$ cat config.mk
export PLATFORM = ihp-sg13g2
export DESIGN_NAME = hazarddetect
export DESIGN_NICKNAME = d
export VERILOG_FILES = /design/src/rtl/hazarddetect.sv
export SDC_FILE = /design/constraint.sdc
export NUM_CORES = 1
export LEC_CHECK = 0
export ABC_AREA = 1
export BUFFER_PORTS_ARGS = -buffer_cell sg13g2_buf_1
export CORE_AREA = 22 22 85 88
export CTS_CLUSTER_DIAMETER = 50
export DETAILED_ROUTE_END_ITERATION = 6
export DIE_AREA = 0 0 107 110
export PLACE_DENSITY = 0.41
export SYNTH_ARGS = -nofsm -noshare
export SYNTH_HDL_FRONTEND = slang
export SYNTH_SLANG_ARGS = --single-unit
$ cat constraint.sdc
create_clock -name clk -period 0.8 [get_ports clk]
set_input_delay 0.04 -clock clk [delete_from_list [all_inputs] [get_ports clk]]
set_output_delay 0.04 -clock clk [all_outputs]
set_load 0.03 [all_outputs]
$ cat src/rtl/hazarddetect.sv
// rtl/hazarddetect.sv - semiMIPS hazard detection: load-use stall, memwait freeze, branch flush.
// Optional statistics counters (stallcnt/flushcnt) are built when HAZARD_STATS_EN is defined.
module hazarddetect #(
    parameter int REGW = 5
`ifdef HAZARD_STATS_EN
    , parameter int CNTW = 16
`endif
) (
    input  logic            clk,
    input  logic            rst,
    input  logic [REGW-1:0] idrs,
    input  logic [REGW-1:0] idrt,
    input  logic            idusert,
    input  logic            exmemrd,
    input  logic [REGW-1:0] exrt,
    input  logic            memwait,
    input  logic            brtaken,
    output logic            ctrlsig,
    output logic            pcwrite,
    output logic            ifidwrite,
    output logic            ifidflush,
    output logic            exmemflush,
    output logic            exmemwrite
`ifdef HAZARD_STATS_EN
    , output logic [CNTW-1:0] stallcnt
    , output logic [CNTW-1:0] flushcnt
`endif
);

    typedef enum logic [1:0] {
        RUN       = 2'd0,
        WAIT      = 2'd1,
        FLUSHPEND = 2'd2
    } state_t;

    state_t state;
    logic   pending;
    logic   loaduse;
    logic   flush;
    logic   stall;

    always_comb begin
        loaduse = exmemrd && (exrt != '0) &&
                  ((exrt == idrs) || (idusert && (exrt == idrt)));
        // A branch seen while still in WAIT is only remembered; it flushes from FLUSHPEND.
        flush   = !memwait && ((state == FLUSHPEND) || ((state == RUN) && brtaken));
        stall   = !memwait && !flush && loaduse;
    end

    always_comb begin
        ctrlsig    = 1'b0;
        pcwrite    = 1'b1;
        ifidwrite  = 1'b1;
        ifidflush  = 1'b0;
        exmemflush = 1'b0;
        exmemwrite = 1'b1;
        if (rst) begin
            ctrlsig    = 1'b1;
            pcwrite    = 1'b0;
            ifidwrite  = 1'b0;
            ifidflush  = 1'b1;
            exmemflush = 1'b1;
            exmemwrite = 1'b0;
        end else if (memwait) begin
            pcwrite    = 1'b0;
            ifidwrite  = 1'b0;
            exmemwrite = 1'b0;
        end else if (flush) begin
            ctrlsig    = 1'b1;
            ifidflush  = 1'b1;
            exmemflush = 1'b1;
        end else if (stall) begin
            ctrlsig    = 1'b1;
            pcwrite    = 1'b0;
            ifidwrite  = 1'b0;
        end
    end

    always_ff @(posedge clk) begin
        if (rst) begin
            state   <= RUN;
            pending <= 1'b0;
        end else begin
            case (state)
                WAIT: begin
                    if (memwait) begin
                        pending <= pending | brtaken;
                    end else begin
                        state   <= (pending || brtaken) ? FLUSHPEND : RUN;
                        pending <= 1'b0;
                    end
                end
                default: begin
                    state   <= memwait ? WAIT : RUN;
                    pending <= 1'b0;
                end
            endcase
        end
    end

`ifdef HAZARD_STATS_EN
    always_ff @(posedge clk) begin
        if (rst) begin
            stallcnt <= '0;
            flushcnt <= '0;
        end else begin
            if ((memwait || stall) && (stallcnt != '1)) begin
                stallcnt <= stallcnt + 1'b1;
            end
            if (flush && (flushcnt != '1)) begin
                flushcnt <= flushcnt + 1'b1;
            end
        end
    end
`endif

endmodule

# Word level (Yosys, flattened, before mapping)
# Cells that the tools add are included.
[totals] out_inout_bits=6 input_bits=21 reg_bits=3 word_cells=42
[op_classes] n_reduce_logical=15 bitwise_logic=3 muxes=17 n_eq_ne=5
[op_table] operator="two-way mux 1 bit" count=14
[op_table] operator="== test 5 bit" count=2
[op_table] operator="logical AND 1 bit" count=7
[op_table] operator="two-way mux 2 bit" count=3
[op_table] operator="nonzero test 5 bit" count=1
[op_table] operator="logical OR 1 bit" count=3
[op_table] operator="OR reduction 3 bit" count=1
[op_table] operator="== test 2 x 1 -> 1 bit (second input constant)" count=1
[op_table] operator="== test 2 bit (second input constant)" count=1
[op_table] operator="zero test 1 bit" count=2
[op_table] operator="zero test 2 bit" count=1
[op_table] operator="!= test 2 bit (second input constant)" count=1
[op_table] operator="inverter 1 bit" count=2
[op_table] operator="OR 1 bit" count=1

# Longest topological paths before layout
# Gate-level depths: netlist of run 1.
[logic_depth] ltp_word=11 ltp_mapped=8

# Worst setup path before layout of run 1
# No wires, ideal clock.
[synth_timing] kind="input to output" from="input port memwait" to="output port pcwrite" required_time_ns=0.760 t_arrival_ns=0.812 n_path_buf=1 path_slack_ns=-0.052 cell_stages=4 cell_sequence="nor2_1 inv_1 a21oi_1 buf_1"
[synth_between] elab_chain_len=9
[synth_rtl] element="start: declaration" line="16" source="input logic memwait,"
[synth_rtl] element="zero test 1 bit" line="46, 47"
[synth_rtl] element="logical AND 1 bit" line="46" source="flush = !memwait && ((state == FLUSHPEND) || ((state == RUN) && brtaken));"
[synth_rtl] element="zero test 1 bit" line="47" source="stall = !memwait && !flush && loaduse;"
[synth_rtl] element="logical AND 1 bit (2 in a row)" line="47"
[synth_rtl] element="two-way mux 1 bit (2 in a row)"
[synth_rtl] element="two-way mux 1 bit (*) (2 in a row)"
[synth_rtl] element="end: declaration" line="19" source="output logic pcwrite,"
# Mark *: on every way between the ends. The rest lies on a longest branch, timed or not.

# Worst setup path in the final report of run 1
[layout_timing] from="register state[1]" to="output port ctrlsig"
[layout_between] elab_chain_len=11 word_cells_on_any_way=12
[layout_rtl] element="start: declaration" line="36" source="state_t state;"
[layout_rtl] element="start signal: assignment" line="89" source="state <= (pending || brtaken) ? FLUSHPEND : RUN;"
[layout_rtl] element="start signal: assignment" line="94" source="state <= memwait ? WAIT : RUN;"
[layout_rtl] element="zero test 2 bit" line="46"
[layout_rtl] element="logical AND 1 bit" line="46"
[layout_rtl] element="logical OR 1 bit (*)" line="46"
[layout_rtl] element="logical AND 1 bit (*)" line="46"
[layout_rtl] element="zero test 1 bit" line="47"
[layout_rtl] element="logical AND 1 bit (2 in a row)" line="47"
[layout_rtl] element="two-way mux 1 bit" line="72" source="end else if (stall) begin"
[layout_rtl] element="two-way mux 1 bit (*)" line="68" source="end else if (flush) begin"
[layout_rtl] element="two-way mux 1 bit (*)" line="64" source="end else if (memwait) begin"
[layout_rtl] element="two-way mux 1 bit (*)" line="57" source="if (rst) begin"
[layout_rtl] element="end: declaration" line="18" source="output logic ctrlsig,"
# Marked as above.

==> run summary, run 1 <==
status - finished, violations left
failing checks - negative setup slack
Ports - 27
skew final - 1.08 ps
pin count of the biggest net entering global routing - 5
clock network latency to the later pin of the worst-skew pair - 130 ps
final setup margin - -29.7 ps
CP Buf/Inv Count - 2
vias in the first global route - 466
clock sink count - 3
reg-to-reg endpoint - pending
crit share post-route - 1.04
Setup Crit Path Kind - reg -> out
post-route ant nets - 0
DRC viols - 0
starting density of the core - 0.159
DRT Pass-1 Iters - 2
Final Setup Violations - 5
CTS Buffer Depth - 2
Overall Global Routing Usage - 0.0227
DRT Wirelength - 1870 um
CP Cell Sequence - o21ai_1 -> inv_1 -> nor3_2 -> nand2_2 -> nand2_2 -> buf_8
Mapped Area - 640 sq um
P&R area growth vs syn - 43.3%
worst reg-to-reg path cell count - 4
clock-pin slew on the worst setup and hold paths - 30 ps
Seq pwr share - 0.445
final hold violations - 0
slew margin rel. - 0.943
Comb power frac - 0.295
post-synth top area cell - dfrbpq_1
total power - 0.470 mW
WL per Instance - 20.3 um
die width - 107 um
worst setup path endpoint - ctrlsig
worst path arrival time - 790 ps
Worst setup SP type - register
Sw Share - 0.262
utilization after layout - 0.227
CTS Hold Buffers Added - 0
Psw - 0.123 mW
Largest stage delay, worst path - 180 ps
antenna violations before repair - 0
Synth Area per Inst - 10.7 sq um
commonest register cell after synthesis - dfrbpq_1
routed via count - 415
Leak - 195 nW
min cycle time layout - 830 ps
Min-Delay Path Class - in -> reg
CTS Root Cell - buf_2
# diodes - 0
synthesis-stage register bit count - 3
fmax - 1210 MHz
Via density - 4.51
critical path launch point - state[1]
Syn. warnings - 1
Worst setup EP type - primary output
Yosys cell types - 17
# H-tree levels - 1
clock network power share - 0.260
1st-iter DRT viols - 12
max-cap violations - 0
VDD IR max - 0.711 mV
max-fanout violation count - 0
ratio of cells with drive above 1 in the final layout - 0.207
Critical-path top delay cell - dfrbpq_2
CTS buffer count - 3
top post-synthesis cells by count - 11 x nand2_1, 11 x nor2_1, 8 x inv_1
top cells by area, synth - dfrbpq_1 23%, nand2_1 12%, nor2_1 12%, xor2_1 11%, inv_1 6.8%
Max FO, Critical Path - 2
r2r setup slk - 280 ps
cell-internal power - 0.346 mW
# rows - 17
area of the core - 0.00404 sq mm
Critical R2R Launch - state[0]
Slew @ Worst Pin - 142 ps
CTS tree - built
most frequent CP cell - nand2_2
post-synthesis cell count - 60
GR Overflow Total - 0
IO buf count - 26
Tap Cells - 0
area share of the largest cell type after synthesis - 0.229
Routability Congestion - 0.555
hold_ws - 78.6 ps
crit-path leading delay family - simple AND/OR/NAND/NOR gates
# nets final - 114
first-pass GRT wire length - 2840 um
Post-DP HPWL - 1690 um
die footprint - 0.0118 sq mm
Seq/Total Area, Yosys - 0.229
RSZ-0062 raised after global routing - true
Max Slew Vio Count - 0
power per standard cell area - 511 mW/mm^2
Die Ht - 110 um
CP Depth - 6
CP required - 760 ps
-- per-layer routing --
metal,wire length [um],vias up,track usage,part of all wire
Metal1,-,238,-,-
Metal2,830,175,0.0458,0.44
Metal3,1040,2,0.0449,0.55
Metal4,4,0,0,0.0021
Metal5,0,-,0,0
-- how the worst min path moves through the flow --
stage | start | to | slack [ps] | cells after the start
2_1_floorplan | rst | state[0] | 100 | 1
3_3_place_gp | rst | state[0] | 220 | 2
3_5_place_dp | rst | state[0] | 210 | 2
4_1_cts | rst | state[0] | 70 | 2
5_1_grt | rst | state[0] | 80 | 2
6_report | rst | state[0] | 80 | 2
-- cell families after synthesis --
family / synth area share
simple gates: 0.459
buf+inv: 0.130
xor+xnor: 0.113
compound gates: 0.0567
flops: 0.229
other cells: 0.0113
-- power by group through the flow --
stage / Sequential [mW] / Combinational [mW] / Clock, mW
floorplan: 0.210 / 0.0764 / 0
finish: 0.209 / 0.139 / 0.122
global route: 0.209 / 0.153 / 0.137
global placement: 0.210 / 0.130 / 0
CTS: 0.208 / 0.141 / 0.126
detailed placement: 0.210 / 0.129 / 0
-- what timing repair did --
item,4_1_cts,5_1_grt
gates resized for setup,9,1
setup endpoints to repair,5,5
setup buffers,0,0
pin swaps,4,1
-- stage by stage --
| step | instance area, sq um | worst slack, ps | setup TNS, ps | instances |
|---|---|---|---|---|
| floorplan | 660 | 24.6 | 0 | 62 |
| global placement | 849 | 19.6 | 0 | 88 |
| detailed placement | 849 | 12.5 | 0 | 88 |
| CTS | 916 | -53.3 | -227 | 92 |
| global route | 918 | -98.9 | -487 | 92 |
| finish | 918 | -29.7 | -98.9 | 92 |
-- placed cells by master (no fill, tap or decap) --
master     n
dfrbpq_1   2
inv_4      1
nand2_1   11
nor2b_1    2
buf_2      5
buf_8      1
a21oi_1    1
tiehi      3
inv_1      9
o21ai_1    2
nor2_1    11
buf_4      2
xor2_1     5
buf_1     23
nand2b_1   1
dfrbpq_2   1
a21oi_2    1
nor3_2     2
inv_2      2
nand3_1    2
nand3b_1   1
nand2_2    4
-- state kept, by name, summed over array words and instances, names as in the netlist --
| name | cells |
|---|---|
| state | 2 |
| pending | 1 |
-- area by class of cell --
type | instances | area [sq um]
flip-flops and latches | 3 | 149
repair buffers | 28 | 238
clock inverters | 1 | 5.44
tie cells | 3 | 21.8
fillers | 310 | 3120
clock buffers | 3 | 27.2
multi-input cells | 43 | 408
inverters | 11 | 68.9
Power figures use the tool's default switching activity.
==> run 2: changes to the inputs <==
--- a/config.mk
+++ b/config.mk
@@ -11,7 +11,8 @@
 export CTS_CLUSTER_DIAMETER = 50
 export DETAILED_ROUTE_END_ITERATION = 6
 export DIE_AREA = 0 0 107 110
-export PLACE_DENSITY = 0.41
+export PLACE_DENSITY = 0.39
+export SETUP_SLACK_MARGIN = 0.02
 export SYNTH_ARGS = -nofsm -noshare
 export SYNTH_HDL_FRONTEND = slang
 export SYNTH_SLANG_ARGS = --single-unit
==> constraint.sdc (replaced) <==
create_clock -name clk -period 1 [get_ports clk]
set_input_delay 0.05 -clock clk [delete_from_list [all_inputs] [get_ports clk]]
set_output_delay 0.05 -clock clk [all_outputs]
set_load 0.03 [all_outputs]
==> run 2 against run 1 <==
The run now ends clean. Non-clock buffer count decreased by 2. First-iteration DRC count shrank 8.3%. Routed wire length is 9.1% lower. Final cell count fell by 2.2%. Combinational power decreased by 29%. Hold slack better by 1.8 ps. Clock power is 21% lower. Via count is 11% lower. Setup slack better by 140 ps. Register-to-register slack better by 210 ps. Highest routed layer is now Metal3.
==> run summary, run 2 (synthesis gave the netlist of run 1 again) <==
status - finished, final reports clean
die width - 107 um (unchanged)
crit-path leading delay family - buffers and inverters
Reg area - 147 sq um (-1.2%)
Min-Delay Path Class - in -> reg
CTS Hold Buffers Added - 0 (unchanged)
Die Ht - 110 um (unchanged)
Max Slew Vio Count - 0 (unchanged)
min cycle time layout - 889 ps
# diodes - 0 (unchanged)
max-cap violations - 0 (unchanged)
CP required - 950 ps (+190 ps)
Worst setup EP type - primary output
multi-input logic area - 403 sq um (-1.3%)
CTS-repair resized insts - 0 (-9)
utilization after layout - 0.213 (-0.0139)
first-pass GRT wire length - 2690 um (-5.1%)
Overall Global Routing Usage - 0.0223 (-0.000449)
Final Setup Violations - 0 (-5)
most frequent cells in the layout - 26 x buf_1, 11 x nand2_1, 11 x nor2_1
VDD IR max - 1.07 mV (+51%)
RSZ-0062 raised after global routing - true
clock network power share - 0.267 (+0.007)
vias in the first global route - 426 (-8.6%)
pin count of the biggest net entering global routing - 5 (unchanged)
worst path arrival time - 840 ps (+50 ps)
Largest regs - state (2), pending (1)
CP Cell Sequence - o21ai_1 -> inv_1 -> nor3_2 -> nand2_2 -> nand2_2 -> buf_1
# H-tree levels - 1 (unchanged)
CTS Root Cell - buf_2
P&R area growth vs syn - 34.6%
Leak - 194 nW (-0.61%)
max-fanout violation count - 0 (unchanged)
Comb power frac - 0.272 (-0.023)
WL per Instance - 18.9 um (-7.1%)
area of the core - 0.00404 sq mm (unchanged)
Worst setup SP type - register
power per standard cell area - 420 mW/mm^2 (-18%)
skew final - 2.19 ps (+1.11 ps)
die footprint - 0.0118 sq mm (unchanged)
max reg flops - 2 (unchanged)
GR Overflow Total - 0 (unchanged)
clock network latency to the later pin of the worst-skew pair - 130 ps (about the same)
# rows - 17 (unchanged)
Sw Share - 0.262 (-0.000810)
Metal3 wire length - 628 um (-39%)
1st-iter DRT viols - 11 (-1)
Tap Cells - 0 (unchanged)
CP Buf/Inv Count - 2 (unchanged)
Critical-path top delay cell - dfrbpq_1
Largest stage delay, worst path - 170 ps (about the same)
Post-DP HPWL - 1570 um (-6.9%)
cell-internal power - 0.267 mW (-23%)
slew margin rel. - 0.943 (about the same)
clock-pin slew on the worst setup and hold paths - 30 ps (about the same)
Filler Cells Inserted - 325 (+4.8%)
GRT Metal3 Usage - 0.0271 (-0.0178)
WL Metal2 - 1070 um (+29%)
most common cell after layout, fill and taps aside - buf_1
# nets final - 112 (-1.8%)
DRT Pass-1 Iters - 4 (+2)
starting density of the core - 0.159 (unchanged)
total power - 0.362 mW (-23%)
fmax - 1120 MHz
Psw - 0.0947 mW (-23%)
clock sink count - 3 (unchanged)
CTS tree - built
setup TNS - 0 ps (+98.9 ps)
Metal2 GRT Util - 0.0666 (+0.0208)
Slew @ Worst Pin - 143 ps (+0.783 ps)
most frequent CP cell - nand2_2
CTS buffer count - 3 (unchanged)
ratio of cells with drive above 1 in the final layout - 0.133 (-0.0732)
Top reg by flops - state
global route hottest layer - Metal2
DRC viols - 0 (unchanged)
DRT Wirelength - 1700 um (-9.1%)
IO buf count - 26 (unchanged)
crit share post-route - 0.889
CTS Buffer Depth - 2 (unchanged)
post-route ant nets - 0 (unchanged)
Via density - 4.09 (-9.4%)
antenna violations before repair - 0 (unchanged)
Ports - 27 (unchanged)
Max FO, Critical Path - 2 (unchanged)
final hold violations - 0 (unchanged)
routed via count - 368 (-11%)
Metal4 WL - 0 um (-100%)
Routability Congestion - 0.517 (-6.9%)
Metal4 usage - 0 (unchanged)
Seq pwr share - 0.460 (+0.015)
Setup Crit Path Kind - reg -> out
setup bufs post-CTS - 0 (unchanged)
## run 2: cell types whose count changed in the layout (fill, tap and decap cells not counted), sizes merged
cell and delta:
buf -2
## run 2: power groups by stage
stage,logic [mW],registers (mW),clock network [mW]
4_1_cts,0.100,0.167,0.0990
5_1_grt,0.112,0.167,0.105
2_1_floorplan,0.0603,0.168,0
3_5_place_dp,0.0995,0.168,0
3_3_place_gp,0.100,0.168,0
6_report,0.0986,0.167,0.0968
## run 2: metal layers
layer   share of wire  up-vias
Metal5              0        -
Metal4              0        0
Metal2           0.63      133
Metal1              -      235
Metal3           0.37        0
## run 2: final cells by class
class,instances,area share
multi-input combinational,43,0.467
timing repair buffer,26,0.219
sequential,3,0.171
inverter,11,0.0800
clock buffer,3,0.0316
tie,3,0.0253
clock inverter,1,0.00632
## run 2: worst paths after layout
path / startpoint / endpoint / slack [ps] / cells past startpoint
setup reg to reg: state[0] / pending / 490 / 4
hold reg to reg: state[1] / pending / 340 / 3
setup / recovery: state[1] / ctrlsig / 110 / 6
hold / removal: rst / state[0] / 80 / 2
## run 2: through the flow
stage	setup WS (ps)	cell area, sq um	hold WS [ps]	cells
after floorplan	128	655	113	62
after global placement	181	829	217	86
after detailed placement	179	829	219	86
after CTS	85.1	862	81.4	90
after global routing	0.694	862	91.0	90
final	111	862	80.5	90
==> run 3: changes to the inputs <==
--- a/config.mk
+++ b/config.mk
@@ -5,13 +5,12 @@
 export SDC_FILE = /design/constraint.sdc
 export NUM_CORES = 1
 export LEC_CHECK = 0
-export ABC_AREA = 1
 export BUFFER_PORTS_ARGS = -buffer_cell sg13g2_buf_1
 export CORE_AREA = 22 22 85 88
 export CTS_CLUSTER_DIAMETER = 50
 export DETAILED_ROUTE_END_ITERATION = 6
 export DIE_AREA = 0 0 107 110
-export PLACE_DENSITY = 0.39
+export PLACE_DENSITY = 0.36
 export SETUP_SLACK_MARGIN = 0.02
 export SYNTH_ARGS = -nofsm -noshare
 export SYNTH_HDL_FRONTEND = slang
==> run 3 against run 2 <==
Core utilization is 2.2 points lower. Via count is 20% lower. Hold slack worse by 2.7 ps. Clock skew is 1.3 ps lower. Power is 0.32% higher. Fmax is 3.6% lower. Register-to-register slack worse by 40 ps. Combinational power is 3.3% lower. Routed wire length is 5.8% lower. Synthesized area is 21% lower. Largest power group unchanged.
==> run summary, run 3 <==
worst reg-to-reg path cell count - 4 (unchanged)
Critical-path top delay cell - dfrbpq_1
Critical R2R Launch - state[0]
IO buf count - 26 (unchanged)
Ports - 27 (unchanged)
status - finished, final reports clean
Mapped Area - 508 sq um (-21%)
VDD IR max - 0.853 mV (-21%)
most frequent cell after synthesis - xor2_1
top cells by area, synth - dfrbpq_1 29%, xor2_1 20%, xnor2_1 8.6%, o21ai_1 5.4%, nor2_1 4.3%
Yosys cell types - 17 (unchanged)
# diodes - 0 (unchanged)
Leak - 203 nW (+4.7%)
setup TNS - 0 ps (unchanged)
Post-DP HPWL - 1480 um (-5.8%)
DRT Wirelength - 1600 um (-5.8%)
vias in the first global route - 347 (-19%)
Worst setup EP type - primary output
max reg flops - 2 (unchanged)
clock network latency to the later pin of the worst-skew pair - 140 ps (about the same)
CP required - 950 ps (about the same)
routed via count - 296 (-20%)
WL per Instance - 23.2 um (+23%)
fmax - 1080 MHz (-3.6%)
Worst setup SP type - register
commonest register cell after synthesis - dfrbpq_1
Psw - 0.0903 mW (-4.6%)
uppermost layer routed - Metal3
Seq pwr share - 0.459 (about the same)
Slew @ Worst Pin - 152 ps (+9.08 ps)
area share of the largest cell type after synthesis - 0.289 (+0.0598)
post-synth top area cell - dfrbpq_1
Largest regs - state (2), pending (1)
area of the core - 0.00404 sq mm (unchanged)
Routability Congestion - 0.520 (+0.74%)
Overall Global Routing Usage - 0.0198 (-0.00252)
Setup Crit Path Kind - reg -> out
multi-input logic area - 323 sq um (-20%)
r2r setup slk - 450 ps (-40 ps)
CTS Root Cell - buf_2
Min-Delay Endpoint - state[1]
Min-Delay Path Class - in -> reg
CTS buffer count - 3 (unchanged)
CP Depth - 5 (-1)
Sw Share - 0.249 (-0.0129)
worst path arrival time - 870 ps (+30 ps)
# H-tree levels - 1 (unchanged)
most common cell after layout, fill and taps aside - buf_1
Metal3 wire length - 706 um (+12%)
final hold violations - 0 (unchanged)
slew margin rel. - 0.939 (-0.00362)
die width - 107 um (unchanged)
CTS Hold Buffers Added - 0 (unchanged)
GR Overflow Total - 0 (unchanged)
DRT Pass-1 Iters - 3 (-1)
post-synthesis cell count - 37 (-38%)
P&R area growth vs syn - 52.5%
critical path launch point - state[1]
total power - 0.363 mW (+0.32%)
starting density of the core - 0.126 (-0.0328)
die footprint - 0.0118 sq mm (unchanged)
hold path depth - 2 (unchanged)
min cycle time layout - 923 ps (+33.5 ps)
crit share post-route - 0.923 (+0.0335)
clock sink count - 3 (unchanged)
Syn. warnings - 1 (unchanged)
Max Slew Vio Count - 0 (unchanged)
skew final - 0.861 ps (-1.33 ps)
Filler Cells Inserted - 310 (-4.6%)
clock-pin slew on the worst setup and hold paths - 30 ps (about the same)
cell-internal power - 0.273 mW (+2.1%)
Reg area - 147 sq um (unchanged)
Top reg by flops - state
DRC viols - 0 (unchanged)
max-cap violations - 0 (unchanged)
crit-path leading delay family - compound AO/OA/AOI/OAI gates
CP Buf/Inv Count - 1 (-1)
CTS Buffer Depth - 2 (unchanged)
Die Ht - 110 um (unchanged)
clock network power share - 0.279 (+0.012)
Via density - 4.29 (+4.9%)
# rows - 17 (unchanged)
# nets final - 91 (-19%)
power per standard cell area - 469 mW/mm^2 (+12%)
antenna violations before repair - 0 (unchanged)
WL Metal2 - 898 um (-16%)
HP Start - memwait
most frequent cells in the layout - 25 x buf_1, 7 x xor2_1, 4 x inv_1
CP Cell Sequence - o21ai_1 -> nand4_1 -> a21o_1 -> and2_1 -> buf_4
first-pass GRT wire length - 2280 um (-15%)
Tap Cells - 0 (unchanged)
Synth Area per Inst - 13.7 sq um (+29%)
Max FO, Critical Path - 2 (unchanged)
pin count of the biggest net entering global routing - 5 (unchanged)
synthesis-stage register bit count - 3 (unchanged)
max-fanout violation count - 0 (unchanged)
RSZ-0062 raised after global routing - true
Metal4 WL - 0 um (unchanged)
reg-to-reg endpoint - state[1]
post-route ant nets - 0 (unchanged)
1st-iter DRT viols - 7 (-4)
Final Setup Violations - 0 (unchanged)
CTS tree - built
Comb power frac - 0.262 (-0.010)
Seq/Total Area, Yosys - 0.289 (+0.0598)
Largest stage delay, worst path - 170 ps (about the same)
ratio of cells with drive above 1 in the final layout - 0.101 (-0.0319)
## run 3: worst max path at each step
| stage | end | slack (ps) |
|---|---|---|
| finish | pcwrite | 80 |
| global route | ctrlsig | -1 |
| CTS | pcwrite | 4 |
| detailed placement | pcwrite | 90 |
| global placement | pcwrite | 90 |
| floorplan | pcwrite | 130 |
## run 3: cells by family after synthesis
group                  count (synthesis)  share of synthesized area
buffers and inverters                  5                     0.0607
XOR/XNOR                              10                      0.286
AO/OA/AOI/OAI                          4                     0.0786
flip-flops                             3                      0.289
AND/OR/NAND/NOR                       14                      0.271
other                                  1                     0.0143
## run 3: layout make-up
class | instances | area share
Multi-Input combinational cell | 28 | 0.417
Timing Repair Buffer | 28 | 0.302
Sequential cell | 3 | 0.190
Clock buffer | 3 | 0.0351
Tie cell | 3 | 0.0281
Inverter | 3 | 0.0211
Clock inverter | 1 | 0.00703
## run 3: stage by stage
stage | area [sq um] | utilization | setup WS, ps | cells | hold slack [ps]
floorplan | 523 | - | 131 | 39 | 108
global placement | 704 | 0.174 | 86.5 | 64 | 224
detailed placement | 704 | 0.174 | 85.5 | 64 | 222
CTS | 744 | 0.184 | 4.20 | 69 | 78.2
global route | 775 | 0.192 | -1.02 | 69 | 87.8
finish | 775 | 0.192 | 77.2 | 69 | 77.8
## run 3: what timing repair did
action | in CTS | in global routing
gates resized for setup | 0 | 7
setup endpoints to repair | 3 | 3
pin swaps | 1 | 3
setup buffers | 1 | 0
hold endpoints to repair | 0 | 0
## run 3: metal layers
| metal | vias up | GRT usage |
|---|---|---|
| Metal1 | 182 | - |
| Metal2 | 114 | 0.0502 |
| Metal3 | 0 | 0.0309 |
| Metal4 | 0 | 0 |
| Metal5 | - | 0 |
## run 3: worst reg2reg max path: cells and delay by family (launching register included)
kind / cells / stage delay [ps]
flops: 1 / 170
simple gates: 2 / 140
compound gates: 1 / 80
buf+inv: 1 / 40
## run 3: power groups by stage
stage / logic (mW) / clock network (mW) / registers [mW]
finish: 0.0953 / 0.101 / 0.167
detailed placement: 0.0881 / 0 / 0.168
CTS: 0.0893 / 0.104 / 0.166
global placement: 0.0876 / 0 / 0.168
global route: 0.104 / 0.111 / 0.167
floorplan: 0.0500 / 0 / 0.168
